The PDK used here is IHP SG13G2 with a modified .lib file: the timing, capacitance and power values were changed, while the .lef, .gds and wire RC files are unchanged. All results below are for the modified .lib, and differ from what the original PDK gives.

### config.mk
export PLATFORM = ihp-sg13g2
export DESIGN_NAME = bp_update_ctrl
export DESIGN_NICKNAME = d
export VERILOG_FILES = /design/src/rtl/bp_update_ctrl.sv
export SDC_FILE = /design/constraint.sdc
export NUM_CORES = 1
export LEC_CHECK = 0
export ABC_AREA = 1
export BUFFER_PORTS_ARGS = -buffer_cell sg13g2_buf_2
export CAP_MARGIN = 20
export CORE_MARGIN = 22
export CORE_UTILIZATION = 50
export DETAILED_ROUTE_END_ITERATION = 7
export HOLD_SLACK_MARGIN = 0.15
export LIB_FILES = /design/modified/sg13g2_stdcell_typ_1p20V_25C.lib
export PLACE_DENSITY = 0.68
export SLEW_MARGIN = 20
export SYNTH_ARGS = -nofsm -noshare
export SYNTH_HDL_FRONTEND = slang
export SYNTH_SLANG_ARGS = --single-unit
### constraint.sdc
create_clock -name clk -period 1.8 [get_ports clk]
set_clock_uncertainty 0.05 [all_clocks]
set_input_delay 0.18 -clock clk [delete_from_list [all_inputs] [get_ports clk]]
set_output_delay 0.18 -clock clk [all_outputs]
set_load 0.03 [all_outputs]
### src/rtl/bp_update_ctrl.sv
// rtl/bp_update_ctrl.sv - in-order branch resolution queue feeding BTB writes, plus full-BTB invalidate walk
// Optional macro BP_UPD_FILTER_EN: drop not-taken, correctly predicted resolutions instead of queueing them.
module bp_update_ctrl #(
  parameter int N     = 11,
  parameter int DEPTH = 4
) (
  input  logic                     clk,
  input  logic                     rst,
  input  logic                     res_valid,
  output logic                     res_ready,
  input  logic [31:0]              res_pc,
  input  logic [31:0]              res_target,
  input  logic                     res_taken,
  input  logic                     res_mispred,
  input  logic                     flush_req,
  output logic                     upd_valid,
  output logic [31:0]              upd_pc,
  output logic [31:0]              upd_target,
  output logic                     upd_taken,
  output logic                     upd_mispred,
  output logic                     inv_valid,
  output logic [N-1:0]             inv_index,
  output logic                     flush_busy,
  output logic                     lookup_stall,
  output logic [$clog2(DEPTH):0]   occupancy
);

  localparam int AW = $clog2(DEPTH);
  localparam logic [AW:0]  FULL_CNT = (AW+1)'(DEPTH);
  localparam logic [N-1:0] LAST_IDX = '1;

  typedef enum logic {RUN, FLUSH} state_t;

  state_t        state;
  logic [AW-1:0] wr_ptr;
  logic [AW-1:0] rd_ptr;
  logic [AW:0]   count;

  logic [31:0] pc_mem     [DEPTH];
  logic [31:0] target_mem [DEPTH];
  logic        taken_mem  [DEPTH];
  logic        mispred_mem[DEPTH];

  logic accept;
  logic push;
  logic pop;

  assign res_ready = (state == RUN) && (count != FULL_CNT);
  assign upd_valid = (state == RUN) && (count != '0);
  assign accept    = res_valid && res_ready;
  assign pop       = upd_valid;

`ifdef BP_UPD_FILTER_EN
  // A correctly predicted fall-through teaches the BTB nothing, so it is acknowledged and dropped.
  assign push = accept && (res_taken || res_mispred);
`else
  assign push = accept;
`endif

  assign upd_pc       = upd_valid ? pc_mem[rd_ptr]      : '0;
  assign upd_target   = upd_valid ? target_mem[rd_ptr]  : '0;
  assign upd_taken    = upd_valid ? taken_mem[rd_ptr]   : 1'b0;
  assign upd_mispred  = upd_valid ? mispred_mem[rd_ptr] : 1'b0;

  assign flush_busy   = (state == FLUSH);
  assign lookup_stall = flush_busy;
  assign inv_valid    = flush_busy;
  assign occupancy    = count;

  always_ff @(posedge clk) begin
    if (push) begin
      pc_mem[wr_ptr]      <= res_pc;
      target_mem[wr_ptr]  <= res_target;
      taken_mem[wr_ptr]   <= res_taken;
      mispred_mem[wr_ptr] <= res_mispred;
    end
  end

  always_ff @(posedge clk or negedge rst) begin
    if (!rst) begin
      state     <= RUN;
      wr_ptr    <= '0;
      rd_ptr    <= '0;
      count     <= '0;
      inv_index <= '0;
    end else begin
      case (state)
        RUN: begin
          if (flush_req) begin
            // Anything queued or arriving this cycle predates the fence and is discarded.
            state     <= FLUSH;
            wr_ptr    <= '0;
            rd_ptr    <= '0;
            count     <= '0;
            inv_index <= '0;
          end else begin
            if (push) wr_ptr <= wr_ptr + AW'(1);
            if (pop)  rd_ptr <= rd_ptr + AW'(1);
            if (push && !pop)      count <= count + (AW+1)'(1);
            else if (!push && pop) count <= count - (AW+1)'(1);
          end
        end
        FLUSH: begin
          if (inv_index == LAST_IDX) begin
            state     <= RUN;
            inv_index <= '0;
          end else begin
            inv_index <= inv_index + N'(1);
          end
        end
        default: state <= RUN;
      endcase
    end
  end

endmodule
### ihp-sg13g2_excerpts/config.mk
# Excerpt of ihp-sg13g2/config.mk
# A value set with ?= is a default, which the design's own settings replace.
export DONT_USE_CELLS += \
sg13g2_lgcp_1 \
sg13g2_sighold \
sg13g2_slgcp_1 \
sg13g2_dfrbp_2
export IO_PLACER_V ?= Metal2
export IO_PLACER_H ?= Metal3
export CORE_MARGIN ?= 17.5
export PLACE_DENSITY ?= 0.65
export MIN_ROUTING_LAYER    ?= Metal2
export MAX_ROUTING_LAYER    ?= Metal5
### ihp-sg13g2_excerpts/tech.lef
# Excerpt of ihp-sg13g2/lef/sg13g2_tech.lef
LAYER Metal1
  TYPE ROUTING ;
  DIRECTION HORIZONTAL ;
  PITCH 0.42 ;
  WIDTH 0.16 ;
END Metal1
LAYER Metal2
  TYPE ROUTING ;
  DIRECTION VERTICAL ;
  PITCH 0.48 ;
  WIDTH 0.20 ;
END Metal2
LAYER Metal3
  TYPE ROUTING ;
  DIRECTION HORIZONTAL ;
  PITCH 0.42 ;
  WIDTH 0.20 ;
END Metal3
LAYER Metal4
  TYPE ROUTING ;
  DIRECTION VERTICAL ;
  PITCH 0.48 ;
  WIDTH 0.20 ;
END Metal4
LAYER Metal5
  TYPE ROUTING ;
  DIRECTION HORIZONTAL ;
  PITCH 0.42 ;
  WIDTH 0.20 ;
END Metal5
# Excerpt of ihp-sg13g2/lef/sg13g2_stdcell.lef
SITE CoreSite
  CLASS CORE ;
  SIZE 0.48 BY 3.78 ;
END CoreSite
### ihp-sg13g2_excerpts/setRC.tcl
# Excerpt of ihp-sg13g2/setRC.tcl
# kohm/um and pF/um, for estimates until the routed wires are extracted.
set_layer_rc -layer Metal2 -resistance 2.53519E-03 -capacitance 1.69121E-04
set_layer_rc -layer Metal3 -resistance 1.54329E-03 -capacitance 1.82832E-04
set_layer_rc -layer Metal4 -resistance 6.31424E-04 -capacitance 1.66454E-04
set_layer_rc -layer Metal5 -resistance 6.84051E-04 -capacitance 8.57431E-05
set_wire_rc -signal -resistance 2.07259E-03 -capacitance 1.73072E-04
set_wire_rc -clock -resistance 2.48603E-03 -capacitance 1.44812E-04
### ihp-sg13g2_excerpts/modified/cells.lib
/* modified .lib (not the original values) */
/* An excerpt, not the whole library; the values are the modified ones that the flow read. It holds,
   for a selection of cell families, the type with the most instances after synthesis (run 1). Some
   cells of the worst setup path after synthesis (run 1) are included. Some of that path's arcs have
   their delay table, with only the index points near the path's slews and loads. Where several
   tables fit an arc's edges, the slowest sets its delay; tables that set no delay on this path are
   left out. The other tables are samples, cut to their first index points. Everything else is left
   out. */
/* /design/modified/sg13g2_stdcell_typ_1p20V_25C.lib (modified) */
library (sg13g2_stdcell_typ_1p20V_25C) {
  delay_model : table_lookup;
  capacitive_load_unit (1,pf);
  leakage_power_unit : "1pW";
  time_unit : "1ns";
  voltage_unit : "1V";
  nom_voltage : 1.2;
  power_lut_template (POWER_7x7ds1) {
    variable_1 : input_transition_time;
    variable_2 : total_output_net_capacitance;
  }
  lu_table_template (TIMING_DELAY_7x7ds1) {
    variable_1 : input_net_transition;
    variable_2 : total_output_net_capacitance;
  }
  power_lut_template (passive_POWER_7x1ds1) {
    variable_1 : input_transition_time;
  }
  cell (sg13g2_a21oi_1) {
    area : 9.072;
    cell_leakage_power : 77.8444;
    pin (Y) {
      direction : "output";
      function : "!((A1*A2)+B1)";
      timing () {
        related_pin : "B1";
        timing_sense : negative_unate;
        timing_type : combinational;
        when : "(A1 * !A2)";
        cell_rise (TIMING_DELAY_7x7ds1) {
          index_1 ("0.0186, 0.0966, 0.174");
          index_2 ("0.0234, 0.039");
          values ( \
            "0.245477, 0.370475", \
            "0.294104, 0.419444", \
            "0.340478, 0.467124" \
          );
        }
      }
      internal_power () {
        related_pin : "B1";
        rise_power (POWER_7x7ds1) {
          index_1 ("0.0186, 0.0966");
          index_2 ("0.001, 0.0234, 0.039");
          values ( \
            "0.00383632, 0.00460174, 0.00453113", \
            "0.00373463, 0.00417602, 0.00425818" \
          );
        }
      }
    }
    pin (A1) {
      direction : "input";
      capacitance : 0.00259197;
    }
    pin (A2) {
      direction : "input";
      capacitance : 0.00262256;
    }
    pin (B1) {
      direction : "input";
      capacitance : 0.00247533;
    }
  }
  cell (sg13g2_buf_1) {
    area : 7.2576;
    cell_leakage_power : 66.1902;
    pin (X) {
      direction : "output";
      function : "A";
    }
    pin (A) {
      direction : "input";
      capacitance : 0.00205968;
    }
  }
  cell (sg13g2_buf_2) {
    area : 9.072;
    pin (X) {
      direction : "output";
      function : "A";
      timing () {
        related_pin : "A";
        timing_sense : positive_unate;
        timing_type : combinational;
        cell_fall (TIMING_DELAY_7x7ds1) {
          index_1 ("0.0186, 0.0966, 0.174");
          index_2 ("0.001, 0.0468, 0.078");
          values ( \
            "0.0836353, 0.167918, 0.216057", \
            "0.13334, 0.219404, 0.26766", \
            "0.166019, 0.254693, 0.303158" \
          );
        }
      }
    }
    pin (A) {
      direction : "input";
      capacitance : 0.00238353;
    }
  }
  cell (sg13g2_dfrbpq_1) {
    area : 48.9888;
    cell_leakage_power : 342.046;
    pin (Q) {
      direction : "output";
      function : "IQ";
      timing () {
        related_pin : "CLK";
        timing_sense : non_unate;
        timing_type : rising_edge;
        cell_rise (TIMING_DELAY_7x7ds1) {
          index_1 ("0.0186, 0.0966");
          index_2 ("0.039, 0.0648, 0.108");
          values ( \
            "0.394659, 0.501746, 0.679863", \
            "0.45167, 0.558223, 0.736458" \
          );
        }
      }
    }
    pin (CLK) {
      direction : "input";
      capacitance : 0.00229883;
      internal_power () {
        rise_power (passive_POWER_7x1ds1) {
          index_1 ("0.0186, 0.0966");
          values ( \
            "0.0131457, 0.012686" \
          );
        }
      }
    }
    pin (D) {
      direction : "input";
      capacitance : 0.00117828;
    }
    pin (RESET_B) {
      direction : "input";
      capacitance : 0.00422193;
    }
    ff (IQ,IQN) {
      clear : "RESET_B'";
      clocked_on : "CLK";
      next_state : "D";
    }
  }
  cell (sg13g2_inv_1) {
    area : 5.4432;
    cell_leakage_power : 25.8313;
    pin (Y) {
      direction : "output";
      function : "!(A)";
    }
    pin (A) {
      direction : "input";
      capacitance : 0.00197854;
    }
  }
  cell (sg13g2_inv_2) {
    area : 7.2576;
    pin (Y) {
      direction : "output";
      function : "!(A)";
      timing () {
        related_pin : "A";
        timing_sense : negative_unate;
        timing_type : combinational;
        cell_fall (TIMING_DELAY_7x7ds1) {
          index_1 ("0.3294, 0.6408, 1.263");
          index_2 ("0.001, 0.0468");
          values ( \
            "0.0792812, 0.296758", \
            "0.101131, 0.406867", \
            "0.129877, 0.559304" \
          );
        }
      }
    }
    pin (A) {
      direction : "input";
      capacitance : 0.00391567;
    }
  }
  cell (sg13g2_nand2_1) {
    area : 7.2576;
    cell_leakage_power : 53.6221;
    pin (Y) {
      direction : "output";
      function : "!(A*B)";
      timing () {
        related_pin : "A";
        timing_sense : negative_unate;
        timing_type : combinational;
        cell_rise (TIMING_DELAY_7x7ds1) {
          index_1 ("0.0186, 0.0966");
          index_2 ("0.001, 0.0234");
          values ( \
            "0.036576, 0.139845", \
            "0.070366, 0.208516" \
          );
        }
      }
    }
    pin (A) {
      direction : "input";
      capacitance : 0.00225103;
    }
    pin (B) {
      direction : "input";
      capacitance : 0.00232293;
    }
  }
  cell (sg13g2_nor2_1) {
    area : 7.2576;
    cell_leakage_power : 45.6079;
    pin (Y) {
      direction : "output";
      function : "!(A+B)";
    }
    pin (A) {
      direction : "input";
      capacitance : 0.00310149;
    }
    pin (B) {
      direction : "input";
      capacitance : 0.00297744;
    }
  }
  cell (sg13g2_nor2_2) {
    area : 10.8864;
    pin (Y) {
      direction : "output";
      function : "!(A+B)";
      timing () {
        related_pin : "A";
        timing_sense : negative_unate;
        timing_type : combinational;
        cell_fall (TIMING_DELAY_7x7ds1) {
          index_1 ("0.174, 0.3294, 0.6408");
          index_2 ("0.001, 0.0234");
          values ( \
            "0.0839082, 0.159318", \
            "0.109252, 0.213516", \
            "0.143322, 0.290618" \
          );
        }
      }
    }
    pin (A) {
      direction : "input";
      capacitance : 0.00591939;
    }
    pin (B) {
      direction : "input";
      capacitance : 0.00571641;
    }
  }
  cell (sg13g2_o21ai_1) {
    area : 9.072;
    cell_leakage_power : 48.1232;
    pin (Y) {
      direction : "output";
      function : "!((A1+A2)*B1)";
      timing () {
        related_pin : "A1";
        timing_sense : negative_unate;
        timing_type : combinational;
        cell_rise (TIMING_DELAY_7x7ds1) {
          index_1 ("0.0186, 0.0966, 0.174");
          index_2 ("0.001, 0.0234");
          values ( \
            "0.0888992, 0.297424", \
            "0.126813, 0.340523", \
            "0.151466, 0.377407" \
          );
        }
      }
      internal_power () {
        related_pin : "B1";
        rise_power (POWER_7x7ds1) {
          index_1 ("0.0186, 0.0966, 0.174");
          index_2 ("0.001, 0.0234");
          values ( \
            "0.00198506, 0.00258703", \
            "0.00180529, 0.00231037", \
            "0.00197909, 0.00214082" \
          );
        }
      }
    }
    pin (A1) {
      direction : "input";
      capacitance : 0.00273096;
    }
    pin (A2) {
      direction : "input";
      capacitance : 0.00270589;
    }
    pin (B1) {
      direction : "input";
      capacitance : 0.0025998;
    }
  }
  cell (sg13g2_tiehi) {
    area : 7.2576;
    cell_leakage_power : 25.5491;
    pin (L_HI) {
      direction : "output";
      function : "1";
    }
  }
  cell (sg13g2_xor2_1) {
    area : 14.5152;
    cell_leakage_power : 86.864;
    pin (X) {
      direction : "output";
      function : "(A^B)";
      timing () {
        related_pin : "A";
        timing_sense : non_unate;
        timing_type : combinational;
        cell_rise (TIMING_DELAY_7x7ds1) {
          index_1 ("0.0186, 0.0966, 0.174");
          index_2 ("0.001, 0.0234");
          values ( \
            "0.0581389, 0.18876", \
            "0.0864662, 0.221529", \
            "0.103801, 0.249114" \
          );
        }
      }
    }
    pin (A) {
      direction : "input";
      capacitance : 0.00476857;
    }
    pin (B) {
      direction : "input";
      capacitance : 0.00426256;
    }
  }
}
The following results are with the modified .lib, not the original.
# Use of the excerpt's cells after synthesis (run 1)
# synth_cells_by_type
lib_cell,n,area_um2
a21oi_1,320,2903.0
dfrbpq_1,283,13863.8
o21ai_1,273,2476.7
inv_1,217,1181.2
nand2_1,150,1088.6
nor2_1,121,878.2
buf_1,35,254.0
nor2_2,28,304.8
buf_2,17,154.2
xor2_1,1,14.5
inv_2,1,7.3
tiehi,1,7.3
types not in the excerpt (13),112,2030.2
all cells,1559,25163.8

# Worst setup path after synthesis (run 1), arc by arc
# No wires, ideal clock.
# synth_path_start
path_type,reg-to-output
launch_clock_arrival_ns,0.0000
# synth_arcs
lib_cell,pins,edge_in_out,input_transition_ns,load_pF,arc_delay_ns
dfrbpq_1,CLK -> Q,rise -> rise,0.0000,0.0404,0.3870
nor2_2,A -> Y,rise -> fall,0.2552,0.0183,0.1669
a21oi_1,A1 -> Y,fall -> rise,0.1146,0.0363,0.4034
inv_2,A -> Y,rise -> fall,0.4442,0.0093,0.1328
buf_4,A -> X,fall -> fall,0.1112,0.0241,0.1656
buf_2,A -> X,fall -> fall,0.0495,0.0242,0.1463
a21oi_1,B1 -> Y,fall -> rise,0.0684,0.0300,0.3295
# synth_capture
t_arrival_ns,1.7315
t_required_ns,1.5700
setup_slack_ns,-0.1615

The following results are with the modified .lib, not the original.
==> flow_summary.yaml, run 1 <==
yosys:
  postSynthCellCount: 1559
  post_synth_num_cell_types: 25
  netlist_area_um2: 25200
  ys_seq_elements: 283
  yosysSeqAreaShare: 0.551
  syn-mean-instance-area_um2: 16.1
  yosys_warnings: 1
sta:
  clock.fmax_mhz: 486
  period_share: 1.14
  rsz0062_at_grt: "yes"
  setup_viol_count_final: 287
  timing.final.ws_setup_ns: -0.259
  finalHoldViolCount: 0
  relSlewSlack: 0.880
  drv_fanout: 0
  slew_viol_final: 0
  tightest_slew_ns: 0.300
  layout_min_cycle_time_ns: 2.06
clocking:
  cts_inserted_buffers: 45
  ctsHtreeMaxLevel: 3
  clk_latency_ns: 0.43
  clock_path_buffers: 3
  path_clk_slew_ns: 0.04
  cts_tree: "done"
  root_buffer: "buf_8"
  cts.sinks: 283
drt:
  wl_metal2_um: 35500
  metal4_length_um: 3700
  num_vias: 13118
  vias_per_cell: 5.78
  dr_wl_metal3_um: 24300
  drtIter0Drc: 814
  drc: 0
  detail_route.wl_per_cell_um: 28.0
  route.antenna.remaining_nets: 0
  highest_layer: "Metal5"
  drt_pass1_iterations: 4
  wl_um: 63500
floorplan:
  coreArea_um2: 50000
  die_h_um: 268
  initial_core_util: 0.503
  design.portCount: 155
  taps: 0
  dieArea_um2: 72000
  die_x_um: 268
  num_rows: 59
global_routing:
  grt_pass1_vias: 12693
  overflow: 0
  grt_max_degree: 9
  grt.total_usage: 0.0978
  antenna_found_initial: 0
  grt_pass1_wl_um: 84600
critical_path:
  ff2ff_setup_slack_ns: -0.22
  startpoint_type: "flop"
  critical_path.endpoint_type: "output port"
  arrival_ns: 1.83
  critical_path_class: "reg -> out"
  cp.required_ns: 1.57
  crit_path_max_fanout: 7
run:
  drv_cap: 0
place:
  gp_congestion: 0.535
  portBuffers: 154
  dp_slack_ns: -0.0542
  dp_cells: 2071
  detailedPlacementHpwl_um: 37200
cells_and_area:
  drive_above_1_share: 0.395
  ff_latch_area_um2: 13900
  nets: 2335
  synthToLayoutAreaGrowth_pct: 62.0
  fin_cells: 2268
  multi_input_area_um2: 9970
  fillers: 1576
  n_antenna_cell: 0
outcome:
  status: "complete, but fails checks"
  violations: "negative setup slack"
hold_path:
  min_path_type: "in -> reg"
pwr:
  power_density_nw_per_um2: 392
  ir_drop_uv: 7970
  p_leak_uw: 0.619
## area by class of cell
| type | count | area share |
|---|---|---|
| clock buffer | 49 | 0.0497 |
| clock inverter | 1 | 0.000445 |
| inverter | 220 | 0.0304 |
| multi-input combinational | 938 | 0.245 |
| sequential | 283 | 0.340 |
| tie | 264 | 0.0470 |
| timing repair buffer | 513 | 0.288 |
## metal layers
layer / global-route usage / vias up
Metal3: 0.149 / 530
Metal2: 0.250 / 6090
Metal4: 0.00324 / 6
Metal1: - / 6492
Metal5: 0 / -
## placed cells by master (no fill, tap or decap), drive strengths merged
| cell | Yosys | layout |
|---|---|---|
| nor2b | 7 | 7 |
| nand2 | 152 | 152 |
| nand3 | 4 | 4 |
| o21ai | 273 | 273 |
| nor3 | 5 | 5 |
| dfrbpq | 283 | 283 |
| nor2 | 149 | 149 |
| xor2 | 1 | 1 |
| dlygate4sd3 | 0 | 69 |
| a22oi | 3 | 3 |
| inv | 220 | 221 |
| buf | 117 | 493 |
| tiehi | 1 | 264 |
| a21oi | 344 | 344 |
## where the power goes
group	total [µW]	internal, µW	switching (µW)
Combinational	512	237	275
Sequential	9570	9570	1.66
Clock	5880	4110	1770
Total	16000	13900	2050
## logic make-up after synthesis
| kind of cell | count (synthesis) | synth area share |
|---|---|---|
| AOI/OAI and AO/OA | 620 | 0.229 |
| buffers and inverters | 337 | 0.121 |
| and+or+nand+nor | 317 | 0.0979 |
| DFF | 283 | 0.551 |
| xor gates and xnor gates | 1 | 0.000577 |
| other | 1 | 0.000288 |
## worst max-delay path, stage by stage, from the launching register on
cell and delay (ns):
dfrbpq_2 0.33, buf_8 0.16, buf_1 0.12, buf_8 0.12, a21oi_1 0.16, o21ai_1 0.18
a21oi_2 0.17, buf_8 0.16
## cell usage after synthesis, drive strengths merged
cell / count / share of area
a21oi: 344 / 0.13
dfrbpq: 283 / 0.55
o21ai: 273 / 0.098
inv: 220 / 0.048
nand2: 152 / 0.044
nor2: 149 / 0.047
buf: 117 / 0.073
nor2b: 7 / 0.0027
nor3: 5 / 0.0027
nand3: 4 / 0.0014
a22oi: 3 / 0.0013
tiehi: 1 / 0.00029
xor2: 1 / 0.00058
## state kept, by name, indices dropped and copies added (netlist names)
signal	cells
pc_mem	128
inv_index	11
mispred_mem	4
flush_busy	1
wr_ptr	2
taken_mem	4
target_mem	128
rd_ptr	2
occupancy	3
## final timing paths
kind,from,to,cells past startpoint
worst max register to register,occupancy[1],target_mem[3][7],12
worst min register to register,target_mem[1][15],target_mem[1][15],2
worst min-delay path,res_valid,occupancy[0],4
min in group asynchronous,rst,inv_index[1],2
max in group asynchronous,rst,wr_ptr[1],3
worst max-delay path,rd_ptr[0],upd_pc[18],7
## through the flow
step                      total power [µW]  hold WS [ns]  setup TNS (ns)  instance area (µm²)  utilization
after global placement                9970         0.377         -0.0162                29100        0.583
after CTS                            15900         0.186          -22.46                36500        0.729
after detailed placement              9970         0.382          -0.684                29100        0.583
after global routing                 16200         0.155          -74.77                40800        0.815
after floorplan                       9830         0.275               0                27100            -
final                                16000         0.177          -32.52                40800        0.815
## repair_timing
| item | 4_1_cts | 5_1_grt |
|---|---|---|
| endpoints found under the setup margin | 126 | 336 |
| endpoints found under the hold margin | 274 | 0 |
| pin swaps | 22 | 45 |
| hold buffers | 69 | 0 |
| setup buffers | 34 | 54 |
| cloned | 0 | 0 |
| resized for setup | 518 | 456 |
Note: power is estimated with default switching activity, not from simulation.
==> inputs of run 2 (changes only) <==
--- a/config.mk
+++ b/config.mk
@@ -7,13 +7,13 @@
 export LEC_CHECK = 0
 export ABC_AREA = 1
 export BUFFER_PORTS_ARGS = -buffer_cell sg13g2_buf_2
-export CAP_MARGIN = 20
 export CORE_MARGIN = 22
 export CORE_UTILIZATION = 50
 export DETAILED_ROUTE_END_ITERATION = 7
 export HOLD_SLACK_MARGIN = 0.15
 export LIB_FILES = /design/modified/sg13g2_stdcell_typ_1p20V_25C.lib
 export PLACE_DENSITY = 0.68
+export SKIP_CTS_REPAIR_TIMING = 1
 export SLEW_MARGIN = 20
 export SYNTH_ARGS = -nofsm -noshare
 export SYNTH_HDL_FRONTEND = slang
The following results are with the modified .lib, not the original.
==> run 2 against run 1 <==
The run still ends with negative setup slack unresolved. Register-to-register slack improved by 0.17 ns. Setup slack improved by 0.0074 ns. Cell area fell by 11%. Global-route usage fell by 1.2 points. Die area did not move. Count of clock-buffer cells in the layout did not move. Core utilization fell by 8.9 points. Combinational power fell by 8.0%. Critical path depth rose by 1. Final cell count fell by 1.7%. Non-clock buffer count fell by 38. Maximum frequency rose by 0.36%. Critical endpoint is now upd_target[3]. Largest power group unchanged.
==> flow_summary.yaml, run 2 (same netlist as run 1, synthesis figures left out) <==
outcome:
  status: "complete, but fails checks"
  violations: "negative setup slack"
critical_path:
  cp_slowest_cell: "dfrbpq_2"
  cp_num_buf_inv: 5
  worst-r2r-cell-count: 11
  path_delay_family: "buffers and inverters"
  crit_path_max_fanout: 8
  arrival_ns: 1.82
  crit_path_max_incr_delay_ns: 0.31
  startpoint_type: "flop"
  cp_cell_sequence: "buf_8 -> buf_16 -> buf_16 -> buf_8 -> a21oi_2 -> o21ai_1 -> a21oi_1 -> buf_2"
  worst-path-stages: 8
  critical_path.endpoint_type: "output port"
  critical_path_class: "reg -> out"
  cp.required_ns: 1.57
clocking:
  clock_path_buffers: 3
  root_buffer: "buf_8"
  ctsHtreeMaxLevel: 3
  cts_inserted_buffers: 45
  cts.sinks: 283
  path_clk_slew_ns: 0.03
  cts_tree: "done"
  clk_latency_ns: 0.43
floorplan:
  die_h_um: 268
  dieArea_um2: 72000
  initial_core_util: 0.503
  num_rows: 59
  die_x_um: 268
  taps: 0
  design.portCount: 155
  coreArea_um2: 50000
hold_path:
  min_path_type: "in -> reg"
  hold_path_depth: 4
global_routing:
  grt.total_usage: 0.0862
  grt_pass1_vias: 11691
  grt_max_degree: 9
  antenna_found_initial: 0
  overflow: 0
  grt_pass1_wl_um: 74900
cells_and_area:
  nets: 2297
  n_antenna_cell: 0
  finish.utilization: 0.726
  reg.largest.list: "pc_mem: 128 flops, target_mem: 128 flops, inv_index: 11 flops"
  drive_above_1_share: 0.265
  fillers: 2153
  synthToLayoutAreaGrowth_pct: 44.3
  layout_commonest_cell: "dfrbpq_1"
  multi_input_area_um2: 8890
  final_cell_mix: "dfrbpq_1, o21ai_1, tiehi"
  ff_latch_area_um2: 13900
  fin_cells: 2230
sta:
  clock.fmax_mhz: 487
  finalHoldViolCount: 0
  drv_fanout: 0
  fin_hold_ws_ns: 0.244
  layout_min_cycle_time_ns: 2.05
  setup_viol_count_final: 86
  period_share: 1.14
  relSlewSlack: 0.883
  tightest_slew_ns: 0.292
  rsz0062_at_grt: "yes"
  timing.final.ws_setup_ns: -0.252
  slew_viol_final: 0
drt:
  drtIter0Drc: 604
  route.antenna.remaining_nets: 0
  drc: 0
  wl_um: 52400
  dr_wl_metal3_um: 22100
  vias_per_cell: 5.40
  num_vias: 12037
  detail_route.wl_per_cell_um: 23.5
  drt_pass1_iterations: 4
  wl_metal2_um: 29200
  metal4_length_um: 1030
place:
  dp_slack_ns: -0.0542
  gp_congestion: 0.535
  detailedPlacementHpwl_um: 37200
  portBuffers: 154
  dp_cells: 2071
pwr:
  power_density_nw_per_um2: 437
  p_leak_uw: 0.636
  ir_drop_uv: 9150
run:
  drv_cap: 0
run 2: path summary, 6_finish.rpt:
kind / slack (ns) / to / start
min reg2reg: 0.39 / target_mem[1][15] / target_mem[1][15]
min: 0.24 / occupancy[0] / res_valid
max in group asynchronous: 0.74 / rd_ptr[0] / rst
max reg2reg: -0.05 / target_mem[1][19] / occupancy[0]
min in group asynchronous: 0.53 / inv_index[1] / rst
max: -0.25 / upd_target[3] / rd_ptr[0]
run 2: cell type report:
type                       instances  share of cell area
clock buffer                      49              0.0558
tie                              264              0.0528
inverter                         220              0.0339
clock inverter                     1            0.000500
sequential                       283               0.382
multi-input combinational        938               0.245
timing repair buffer             475               0.230
run 2: routing by layer:
metal | global-route usage | up-vias | share of wire
Metal1 | - | 6407 | -
Metal2 | 0.212 | 5435 | 0.56
Metal3 | 0.141 | 195 | 0.42
Metal4 | 0 | 0 | 0.020
Metal5 | 0 | - | 0
run 2: power by group:
part | switching, µW | total [µW] | internal [µW]
combinational | 235 | 471 | 235
clock | 1710 | 5830 | 4110
sequential | 1.94 | 9570 | 9570
run 2: through the flow:
stage / power [µW] / cell area (µm²) / TNS (ns)
finish: 15900 / 36300 / -8.47
global route: 16200 / 36300 / -35.49
CTS: 15700 / 31200 / -26.39
detailed placement: 9970 / 29100 / -0.684
global placement: 9970 / 29100 / -0.0162
floorplan: 9830 / 27100 / 0
run 2: worst reg2reg max path: stages (launching register included):
cell	delay (ns)
dfrbpq_2	0.29
nor2_2	0.07
nand2_2	0.05
nand3_1	0.11
buf_4	0.17
buf_1	0.12
nor2_2	0.15
buf_8	0.20
buf_2	0.13
buf_8	0.11
nand2_1	0.09
o21ai_1	0.08
==> inputs of run 3 (changes only) <==
--- a/config.mk
+++ b/config.mk
@@ -8,11 +8,11 @@
 export ABC_AREA = 1
 export BUFFER_PORTS_ARGS = -buffer_cell sg13g2_buf_2
 export CORE_MARGIN = 22
-export CORE_UTILIZATION = 50
+export CORE_UTILIZATION = 42
 export DETAILED_ROUTE_END_ITERATION = 7
 export HOLD_SLACK_MARGIN = 0.15
 export LIB_FILES = /design/modified/sg13g2_stdcell_typ_1p20V_25C.lib
-export PLACE_DENSITY = 0.68
+export PLACE_DENSITY = 0.58
 export SKIP_CTS_REPAIR_TIMING = 1
 export SLEW_MARGIN = 20
 export SYNTH_ARGS = -nofsm -noshare
The following results are with the modified .lib, not the original.
==> run 3 against run 2 <==
Count of clock-buffer cells in the layout unchanged. The run still ends with negative setup slack unresolved. Largest power group unchanged. Die area increased by 16%. Power about the same. Register-to-register slack improved by 0.02 ns. Non-clock buffer count increased by 12. First-iteration DRC count increased by 2.8%.
==> flow_summary.yaml, run 3 (same netlist as run 1, synthesis figures left out) <==
outcome:
  status: "complete, but fails checks"
  violations: "negative setup slack"
global_routing:
  grt.total_usage: 0.0759
  grt_pass1_vias: 11614
  grt_pass1_wl_um: 75900
  grt_max_degree: 9
  antenna_found_initial: 0
  overflow: 0
critical_path:
  crit_path_max_fanout: 8
  cp_slowest_cell: "dfrbpq_2"
  critical_path_class: "reg -> out"
  arrival_ns: 1.82
  critical_path.endpoint_type: "output port"
  worst-r2r-cell-count: 10
  path_delay_family: "buffers and inverters"
  startpoint_type: "flop"
  r2r-start: "occupancy[0]"
  cp_num_buf_inv: 5
  crit_path_max_incr_delay_ns: 0.36
  cp_cell_sequence: "buf_8 -> buf_8 -> buf_8 -> buf_1 -> o21ai_1 -> a21oi_2 -> buf_8"
  ff2ff_setup_slack_ns: -0.03
  reg2reg_to: "target_mem[3][12]"
  cp.required_ns: 1.57
  cp_common_cell: "buf_8"
drt:
  num_vias: 11788
  detail_route.wl_per_cell_um: 23.8
  drtIter0Drc: 621
  drc: 0
  drt_pass1_iterations: 4
  route.antenna.remaining_nets: 0
  vias_per_cell: 5.26
  wl_um: 53400
sta:
  rsz0062_at_grt: "yes"
  finalHoldViolCount: 0
  slew_viol_final: 0
  clock.fmax_mhz: 487
  setup_viol_count_final: 67
  period_share: 1.14
  drv_fanout: 0
  layout_min_cycle_time_ns: 2.05
  timing.final.ws_setup_ns: -0.253
  tightest_slew_ns: 0.263
  relSlewSlack: 0.895
cells_and_area:
  n_antenna_cell: 0
  nets: 2309
  fillers: 2817
  finish.utilization: 0.639
  drive_above_1_share: 0.319
  final_area_um2: 37800
  fin_cells: 2242
  reg.largest.list: "pc_mem: 128 flops, target_mem: 128 flops, inv_index: 11 flops"
  layout_commonest_cell: "dfrbpq_1"
  synthToLayoutAreaGrowth_pct: 50.1
  final_cell_mix: "dfrbpq_1, o21ai_1, tiehi"
clocking:
  cts.sinks: 283
  path_clk_slew_ns: 0.03
  clock_path_buffers: 3
  clk_latency_ns: 0.44
  cts_inserted_buffers: 45
  cts_tree: "done"
  root_buffer: "buf_8"
  ctsHtreeMaxLevel: 3
floorplan:
  design.portCount: 155
  initial_core_util: 0.426
  die_x_um: 289
  num_rows: 64
  coreArea_um2: 59100
  die_h_um: 289
  taps: 0
  dieArea_um2: 83400
pwr:
  finalPower_uw: 15900
  ir_drop_uv: 7300
  power_density_nw_per_um2: 420
  p_leak_uw: 0.866
hold_path:
  min_path_type: "in -> reg"
  whs_endpoint: "occupancy[0]"
  hold_path_depth: 4
  worstHoldStart: "res_valid"
place:
  portBuffers: 154
  dp_cells: 2073
  dp_slack_ns: -0.0180
  detailedPlacementHpwl_um: 38600
  gp_congestion: 0.514
  postPlaceCellArea_um2: 29300
run:
  drv_cap: 0
## run 3: cell count changes in the layout (fill, tap and decap cells not counted), sizes merged
cell / delta
buf: +12
## run 3: worst max path at each step
stage | from | to | slack (ns) | cells after the start
after global routing | rd_ptr[0] | upd_pc[14] | -0.38 | 8
after detailed placement | rd_ptr[0] | upd_pc[5] | -0.02 | 8
final | rd_ptr[0] | upd_pc[10] | -0.25 | 7
after CTS | rd_ptr[0] | upd_pc[5] | -0.51 | 8
after global placement | rd_ptr[1] | upd_pc[11] | -0.005 | 7
after floorplan | occupancy[0] | target_mem[3][17] | 0.01 | 10
## run 3: metrics by stage
| stage | hold WS (ns) | TNS, ns |
|---|---|---|
| floorplan | 0.275 | 0 |
| global placement | 0.377 | -0.00460 |
| detailed placement | 0.380 | -0.0378 |
| CTS | -0.0824 | -27.31 |
| global route | 0.223 | -28.23 |
| finish | 0.242 | -10.89 |
## run 3: final cells by class
class,instances,area (µm²),area share
clock inverters,1,18.1,0.000480
flip-flops and latches,283,13900,0.367
tie cells,264,1920,0.0507
clock buffers,49,2030,0.0536
multi-input cells,938,9410,0.249
repair buffers,487,9300,0.246
inverters,220,1240,0.0327
## run 3: metal layers
layer / wire [µm] / vias up / global-route usage
Metal5: 0 / - / 0
Metal3: 22300 / 151 / 0.122
Metal2: 30200 / 5190 / 0.188
Metal1: - / 6447 / -
Metal4: 950 / 0 / 0.000154
## run 3: where the power goes
part           switching (µW)  internal [µW]  total [µW]
logic                     241            229         470
registers                1.42           9570        9570
clock network            1710           4110        5830
total                    1960          13900       15900
## run 3: worst register-to-register path: cells and delay by family (launching register included)
family | cells | stage delay (ns)
and+or+nand+nor | 5 | 0.51
AOI/OAI and AO/OA | 1 | 0.11
DFF | 1 | 0.28
buffers and inverters | 4 | 0.67
